`config.mk`:
```
export PLATFORM = ihp-sg13g2
export DESIGN_NAME = norm_block_sched
export DESIGN_NICKNAME = d
export VERILOG_FILES = /design/src/rtl/norm_block_sched.sv
export SDC_FILE = /design/constraint.sdc
export NUM_CORES = 1
export LEC_CHECK = 0
export ABC_AREA = 1
export BUFFER_PORTS_ARGS = -buffer_cell sg13g2_buf_2
export CORE_MARGIN = 20
export CORE_UTILIZATION = 35
export CTS_CLUSTER_DIAMETER = 80
export DETAILED_ROUTE_END_ITERATION = 16
export PLACE_DENSITY = 0.54
export SYNTH_ARGS = -nofsm -noshare
export SYNTH_HDL_FRONTEND = slang
export SYNTH_SLANG_ARGS = --single-unit
```
`constraint.sdc`:
```
create_clock -name clk -period 1.1 [get_ports clk]
set_clock_uncertainty 0.1 [all_clocks]
set_input_delay 0 -clock clk [delete_from_list [all_inputs] [get_ports clk]]
set_output_delay 0 -clock clk [all_outputs]
set_load 0.05 [all_outputs]
```
`src/rtl/norm_block_sched.sv`:
```
// norm_block_sched -- block-normalisation scheduler for a cell-histogram stream.
//
// Accepts one cell histogram at a time and writes it into a ring-buffered cell
// RAM. Once the cell completes a 2x2 block (col>=1, row>=1), the scheduler
// reads the four block cells twice. The first pass builds the block sum
// (SUM). After one cycle of RAM read latency (GAP), the second pass issues
// 36 divides, one per bin per cell (DIV).
//
// Optional feature: define NORM_SCHED_STALL_CNT_EN to add the stall_cnt
// output. It counts cycles where a cell is offered but not accepted.
//
// Ports:
//   clk         rising-edge clock
//   rst         asynchronous active-low reset
//   cell_valid  a cell histogram is offered
//   cell_ready  cell accepted this cycle (IDLE only)
//   wr_en       cell RAM write strobe (== accept)
//   wr_addr     cell RAM write address (ring pointer)
//   rd_addr     cell RAM read address for the selected block cell
//   rd_sel      block cell index: 0=current 1=left 2=up 3=up-left
//   bin_idx     bin index 0..8 fed to the divider mux
//   sum_clr     load block sum with b_sum+epsilon
//   sum_acc     accumulate b_sum into block sum
//   div_start   divider operand valid
//   blk_done    pulse on the last divide of a block
//   frame_done  pulse with blk_done of the final block in the frame
//   stall_cnt   (optional) saturating count of stalled offers
module norm_block_sched #(
  parameter int LINE     = 40,
  parameter int ROWS     = 30,
  parameter int ADDR_W   = 6,
  parameter int MAX_ADDR = LINE + 2
) (
  input  logic              clk,
  input  logic              rst,
  input  logic              cell_valid,
  output logic              cell_ready,
  output logic              wr_en,
  output logic [ADDR_W-1:0] wr_addr,
  output logic [ADDR_W-1:0] rd_addr,
  output logic [1:0]        rd_sel,
  output logic [3:0]        bin_idx,
  output logic              sum_clr,
  output logic              sum_acc,
  output logic              div_start,
  output logic              blk_done,
  output logic              frame_done
`ifdef NORM_SCHED_STALL_CNT_EN
  ,
  output logic [15:0]       stall_cnt
`endif
);

  localparam int COL_W = (LINE > 1) ? $clog2(LINE) : 1;
  localparam int ROW_W = (ROWS > 1) ? $clog2(ROWS) : 1;

  typedef enum logic [1:0] {
    IDLE = 2'd0,
    SUM  = 2'd1,
    GAP  = 2'd2,
    DIV  = 2'd3
  } state_t;

  state_t            state_q, state_d;
  logic              run_q;
  logic [ADDR_W-1:0] wr_ptr_q;
  logic [COL_W-1:0]  col_q;
  logic [ROW_W-1:0]  row_q;
  logic [ADDR_W-1:0] base_q;
  logic              last_q;
  logic [1:0]        sel_q, sel_d;
  logic [3:0]        bin_q, bin_d;
  logic              accept;

  logic [ADDR_W-1:0] addr_left, addr_up, addr_ul;

  // Next-state and strobe logic
  always_comb begin
    state_d    = state_q;
    sel_d      = sel_q;
    bin_d      = bin_q;
    sum_clr    = 1'b0;
    sum_acc    = 1'b0;
    div_start  = 1'b0;
    blk_done   = 1'b0;
    // run_q holds cell_ready low until the first edge after reset release
    cell_ready = run_q && (state_q == IDLE);
    accept     = cell_valid && cell_ready;
    wr_en      = accept;
    wr_addr    = wr_ptr_q;

    case (state_q)
      IDLE: begin
        sel_d = 2'd0;
        bin_d = 4'd0;
        if (accept && (col_q != '0) && (row_q != '0))
          state_d = SUM;
      end
      SUM: begin
        sum_clr = (sel_q == 2'd0);
        sum_acc = (sel_q != 2'd0);
        if (sel_q == 2'd3) begin
          sel_d   = 2'd0;
          state_d = GAP;
        end else begin
          sel_d = sel_q + 2'd1;
        end
      end
      GAP: begin
        sel_d   = 2'd0;
        bin_d   = 4'd0;
        state_d = DIV;
      end
      DIV: begin
        div_start = 1'b1;
        if (bin_q == 4'd8) begin
          bin_d = 4'd0;
          if (sel_q == 2'd3) begin
            sel_d    = 2'd0;
            blk_done = 1'b1;
            state_d  = IDLE;
          end else begin
            sel_d = sel_q + 2'd1;
          end
        end else begin
          bin_d = bin_q + 4'd1;
        end
      end
      default: state_d = IDLE;
    endcase

    frame_done = blk_done && last_q;
  end

  // Block neighbour addresses, modulo the ring depth
  always_comb begin
    addr_left = (base_q == '0) ? ADDR_W'(MAX_ADDR - 1) : base_q - ADDR_W'(1);
    addr_up   = (base_q >= ADDR_W'(LINE)) ? base_q - ADDR_W'(LINE)
                                          : base_q + ADDR_W'(MAX_ADDR - LINE);
    addr_ul   = (base_q >= ADDR_W'(LINE + 1)) ? base_q - ADDR_W'(LINE + 1)
                                              : base_q + ADDR_W'(MAX_ADDR - LINE - 1);
  end

  // Read side is parked at zero outside SUM/DIV
  always_comb begin
    rd_sel  = 2'd0;
    bin_idx = 4'd0;
    rd_addr = '0;
    if (state_q == SUM || state_q == DIV) begin
      rd_sel = sel_q;
      case (sel_q)
        2'd0:    rd_addr = base_q;
        2'd1:    rd_addr = addr_left;
        2'd2:    rd_addr = addr_up;
        default: rd_addr = addr_ul;
      endcase
    end
    if (state_q == DIV)
      bin_idx = bin_q;
  end

  always_ff @(posedge clk or negedge rst) begin
    if (!rst) begin
      state_q  <= IDLE;
      run_q    <= 1'b0;
      wr_ptr_q <= '0;
      col_q    <= '0;
      row_q    <= '0;
      base_q   <= '0;
      last_q   <= 1'b0;
      sel_q    <= 2'd0;
      bin_q    <= 4'd0;
    end else begin
      state_q <= state_d;
      run_q   <= 1'b1;
      sel_q   <= sel_d;
      bin_q   <= bin_d;
      if (accept) begin
        wr_ptr_q <= (wr_ptr_q == ADDR_W'(MAX_ADDR - 1)) ? '0 : wr_ptr_q + ADDR_W'(1);
        base_q   <= wr_ptr_q;
        last_q   <= (col_q == COL_W'(LINE - 1)) && (row_q == ROW_W'(ROWS - 1));
        if (col_q == COL_W'(LINE - 1)) begin
          col_q <= '0;
          row_q <= (row_q == ROW_W'(ROWS - 1)) ? '0 : row_q + ROW_W'(1);
        end else begin
          col_q <= col_q + COL_W'(1);
        end
      end
      // End of frame realigns the ring to address 0 for the next frame
      if (frame_done) begin
        wr_ptr_q <= '0;
        col_q    <= '0;
        row_q    <= '0;
      end
    end
  end

`ifdef NORM_SCHED_STALL_CNT_EN
  always_ff @(posedge clk or negedge rst) begin
    if (!rst)
      stall_cnt <= '0;
    else if (frame_done)
      stall_cnt <= '0;
    else if (cell_valid && !cell_ready && (stall_cnt != '1))
      stall_cnt <= stall_cnt + 16'd1;
  end
`endif

endmodule

```
# Word level (Yosys, flattened, before mapping)
# Index checks and enable logic that the tools add are counted.
[word_totals]
ff_bits = 33
latchBits = 0
mem_bits_rw = 0
romBits = 0
input_bits = 3
output_inout_bits = 25
elab_cells = 87
n_memories = 0
[classes]
addsub = 10
multipliers = 0
div = 0
order_cmp = 2
eq_ne = 14
n_shift = 0
mux = 33
bitwise_logic = 0
reduce_logical = 19
[ops]
columns = ["cell", "n"]
rows = [
  ["2-to-1 mux 6 bit", 10],
  ["2-to-1 mux 5 bit", 4],
  ["adder 6 x 1 -> 6 bit (second input constant)", 3],
  ["case mux 6 bit (3 select lines)", 1],
  ["2-to-1 mux 2 bit", 7],
  ["equality test 6 bit (second input constant)", 2],
  [">= comparator 6 bit (second input constant)", 2],
  ["subtractor 6 bit (second input constant)", 2],
  ["equality test 2 bit (second input constant)", 4],
  ["2-to-1 mux 4 bit", 2],
  ["case mux 2 bit (4 select lines)", 1],
  ["case mux 4 bit (2 select lines)", 1],
  ["nonzero test 2 bit", 4],
  ["adder 6 x 2 -> 6 bit (second input constant)", 1],
  ["logical AND 1 bit", 6],
  ["logical NOT 6 bit", 1],
  ["2-to-1 mux 1 bit", 6],
  ["!= test 2 bit (second input constant)", 3],
  ["case mux 2 bit (3 select lines)", 1],
  ["nonzero test 6 bit", 1],
  ["subtractor 6 x 1 -> 6 bit (second input constant)", 1],
  ["adder 5 x 1 -> 5 bit (second input constant)", 1],
  ["equality test 5 bit (second input constant)", 1],
  ["nonzero test 5 bit", 1],
  ["10 further kinds", 12],
]

# Longest topological paths before layout
[logic_depth]
word_depth = 7
ltp_mapped = 11
depth_no_buf = 9

# Worst setup path after synthesis
# OpenSTA, ideal clock, no wires.
[synth_timing]
path_kind = "reg2reg"
startpoint = "register state_q[0]"
endpoint = "register row_q[1]"
setup_time_ns = 0.119
t_arrival_ns = 1.264
t_required_ns = 0.881
setup_slack_ns = -0.383
stages_incl_launch_ff = 9
n_path_buf = 1
period_less_slack_ns = 1.483
path_cell_list = "dfrbpq_1 > buf_16 > nand2_2 > nor3_2 > nand2_2 > inv_4 > nor2_1 > a21oi_1 > nor2_1"
[synth_via]
elab_chain_cells = 5
word_cells_on_any_way = 10
cone_classes = "1 x eq/ne; 2 x mux; 7 x reduce/logical"
[synth_rtl]
columns = ["element", "line", "source"]
rows = [
  ["start: declaration", "64", "state_t state_q, state_d;"],
  ["start signal: assignment", "174", "state_q <= state_d;"],
  ["equality test 2 bit *", "92", "case (state_q)"],
  ["2-to-1 mux 1 bit *", "92", ""],
  ["via blk_done", "46", "output logic blk_done,"],
  ["logical AND 1 bit *", "132", "frame_done = blk_done && last_q;"],
  ["via frame_done", "47", "output logic frame_done"],
  ["nonzero test 2 bit (no source line)", "--", ""],
  ["AND reduction 2 bit (no source line)", "--", ""],
  ["end signal: assignment", "184", "row_q <= (row_q == ROW_W'(ROWS - 1)) ? '0 : row_q + ROW_W'(1);"],
  ["end: declaration", "68", "logic [ROW_W-1:0] row_q;"],
]
# Mark *: on every way through the listed nets, which the timed path passes. The rest lies on a longest branch.
# A chain may end at the register's enable or synchronous reset.

# Final worst setup path
[layout_timing]
startpoint = "register base_q[1]"
endpoint = "output rd_addr[3]"
[layout_via]
elab_chain_cells = 4
word_cells_on_any_way = 13
cone_classes = "5 x add/sub; 2 x order compare; 5 x mux; 1 x reduce/logical"
[layout_rtl]
columns = ["element", "line", "source"]
rows = [
  ["start: declaration", "69", "logic [ADDR_W-1:0] base_q;"],
  ["start signal: assignment", "180", "base_q <= wr_ptr_q;"],
  ["adder 6 x 1 -> 6 bit, or another cell as far along", "141", ": base_q + ADDR_W'(MAX_ADDR - LINE - 1);"],
  ["2-to-1 mux 6 bit (on tied branches)", "140, 137, 138", ""],
  ["case mux 6 bit (3 select lines) *", "151", "case (sel_q)"],
  ["2-to-1 mux 6 bit *", "149", "if (state_q == SUM || state_q == DIV) begin"],
  ["end: declaration", "40", "output logic [ADDR_W-1:0] rd_addr,"],
]
# Every way passes the cells marked *; elsewhere a longest branch is shown, timed or not.

==> impl_metrics.ini <==
[floorplan]
dieArea_um2 = 21000
row_count = 27
initial_utilization_pct = 36.2
die_w_um = 145
die_h_um = 145
ios = 28
coreArea_um2 = 10700
taps = 0

[cells_and_area]
antenna_cells = 0
post-route-util_pct = 53.1
final_common_cell = buf_1
drive_gt1_share_pct = 33.3
instances_no_fill = 439
areaGrowthSynthToFinish_pct = 46.8
nFillCells = 639
layout_common_cells = 79 x buf_1, 38 x inv_1, 32 x nand2_1
fin_nets = 437

[logic_synthesis]
synth_nets = 296
avgSynthCellArea_um2 = 13.2
syn_area_um2 = 3860
syn_inst = 293
synth_warnings = 1
synth-seq-cells = 33
ys_seq_area_share_pct = 41.9
ys_types = 29

[timing]
period_share_pct = 116
rsz0062_at_grt = true
post-route-min-period_ns = 1.28
worstMarginPinSlew_ns = 0.232
setup_ws_ns = -0.178
drv_fanout = 0
drv_slew = 0
max_freq_mhz = 783
hold_violations = 0
setup_viol = 12
tns_ns = -0.929
slew_headroom_pct = 90.7

[global_routing]
grt_pass1_wl_mm = 12.8
grt_overflow_total = 0
grt_use_metal2_pct = 13.3
grt.busiest_layer = Metal2
grt_max_degree = 9
grt_usage_pct = 5.26
antenna_found_initial = 0
grtUsagemetal3_pct = 8.31
grt_use_metal4_pct = 0
grt_pass1_vias = 2290

[setup_path]
critPathTopFamily = simple AND/OR/NAND/NOR gates
crit_type = reg2out
slowest_delay_ns = 0.21
worstPathCellList = nor2_2 -> buf_1 -> nand2_1 -> xnor2_1 -> a22oi_1 -> nor2b_2 -> a21oi_2 -> buf_8
cpMaxStageDelayCell = dfrbpq_2
reg2reg_slack_ns = -0.04
reg2reg_depth = 10
r2r_start = state_q[0]
cp_data_arrival_time_ns = 1.18
cp_max_fo = 5
rr_endpoint = row_q[1]
worst-path-buf-inv = 2
setup.worst_path.end_class = output pin
required_ns = 1.00
critPathLaunchType = register

[pwr]
p_sw_uw = 580
total_power_mw = 2.80
p_leak_nw = 351
comb_power_share_pct = 15.6
ir_drop_uv = 6150
clkPwrFrac_pct = 22.1
internal_power_mw = 2.22
switching_share_pct = 20.7
pwr-share-seq_pct = 62.3
powerDensity_nw_per_um2 = 494

[placement]
dpl.cell_count = 393
port-buffer-count = 27
gp_congestion = 0.491
place.detailed.hpwl_mm = 6.13

[run_status]
outcome = finished with violations
failed_checks = negative setup slack

[clock_tree]
clock_sinks = 33
cts-buffers-inserted = 9
clkTransAtPathRegs_ns = 0.04
clk_path_buf_depth = 2
cts_htree_levels = 3
ctsRootBufferMaster = buf_4
cts_tree = done
clk_latency_ns = 0.22

[routing]
first_pass_iters = 4
drcViolationCount = 0
vias_per_cell = 5.17
wl_per_cell_um = 18.9
drt-initial-drc-count = 130
ant_nets = 0
totalWireLength_mm = 8.29
vias = 2268

[run]
cap_viol_max_count = 0

[worst_hold_path]
hold_end = wr_addr[1]
hold_depth = 7
min_path_type = in2reg
min-delay-start = cell_valid
logic make-up after synthesis:
family | after synthesis | share of synthesized area (%)
other cells | 1 | 0.188
compound gates | 53 | 12.6
simple gates | 154 | 33.5
buf+inv | 44 | 8.83
flops | 33 | 41.9
xor+xnor | 8 | 3.01
layout make-up:
cell class              instances  area, um2  share of cell area (%)
clock buffers                   9        131                    2.31
clock inverters                 7       38.1                   0.672
inverters                      38        241                    4.26
multi-input cells             215       2100                    37.1
flip-flops and latches         33       1640                    28.9
tie cells                       1       7.26                   0.128
repair buffers                136       1510                    26.6
tightest hold or removal path, stage by stage:
cell and delay, ns:
buf_2 0.06, and2_2 0.11, buf_8 0.08, inv_4 0.05, nor2_2 0.04, nand2_1 0.03
o21ai_1 0.03
registers in the layout, summed over array words and instances (netlist names):
signal,count
base_q,6
col_q,6
wr_addr,6
row_q,5
bin_q,4
sel_q,2
state_q,2
last_q,1
run_q,1
stage by stage:
step / setup slack, ns / hold slack [ns] / area [um2]
floorplan: -0.335 / -0.00299 / 3990
global placement: -0.00252 / 0.133 / 4660
global route: -0.254 / 0.136 / 5670
detailed placement: -0.0322 / 0.127 / 4660
finish: -0.178 / 0.118 / 5670
CTS: -0.159 / 0.0920 / 5280
how the worst max path moves through the flow:
| stage | slack [ns] | start | depth (start not counted) | to |
|---|---|---|---|---|
| 2_1_floorplan | -0.34 | bin_q[1] | 8 | row_q[1] |
| 3_3_place_gp | -0.003 | bin_q[1] | 9 | row_q[1] |
| 3_5_place_dp | -0.03 | bin_q[1] | 9 | row_q[1] |
| 4_1_cts | -0.16 | base_q[1] | 10 | rd_addr[5] |
| 5_1_grt | -0.25 | base_q[1] | 9 | rd_addr[3] |
| 6_report | -0.18 | base_q[1] | 8 | rd_addr[3] |
per-layer routing:
layer	share of wire, %	wire length (um)
Metal2	59	4850
Metal4	1.4	120
Metal5	0	0
Metal3	40	3320
cell usage after synthesis:
cell       n  area (um2)
a21oi_1   29         263
buf_16     1        45.4
inv_1     35         191
dfrbpq_1  33        1620
o21ai_1   21         191
and3_1     2        25.4
nor2b_2    1        12.7
inv_2      1        7.26
nand4_1    2        21.8
nand2_2    7        76.2
buf_4      3        43.5
buf_2      1        9.07
inv_4      2        21.8
a22oi_1    2        21.7
nand3b_1   2        25.4
nor2b_1   11        99.8
xnor2_1    8         116
nand3_1   17         154
buf_8      1        23.6
nand2b_1   5        45.4
nand2_1   46         334
a21o_1     1        12.7
and2_1     4        36.3
nor3_1     7        63.5
nor4_1     3        32.7
tiehi      1        7.26
nor2_1    42         305
nor2_2     4        43.5
nor3_2     1        16.3
timing repair:
item | CTS | global route
resized for setup | 59 | 52
hold buffers | 1 | 0
setup buffers | 15 | 17
pin swaps | 10 | 18
endpoints found under the setup margin | 23 | 35
endpoints found under the hold margin | 3 | 0
power groups by stage:
stage | clock network [mW] | registers [mW] | logic [mW]
after detailed placement | 0 | 1.75 | 0.353
after global routing | 0.688 | 1.75 | 0.478
after CTS | 0.635 | 1.74 | 0.398
after floorplan | 0 | 1.79 | 0.188
final | 0.618 | 1.74 | 0.437
after global placement | 0 | 1.75 | 0.352
Note: power is estimated with default switching activity, not from simulation.
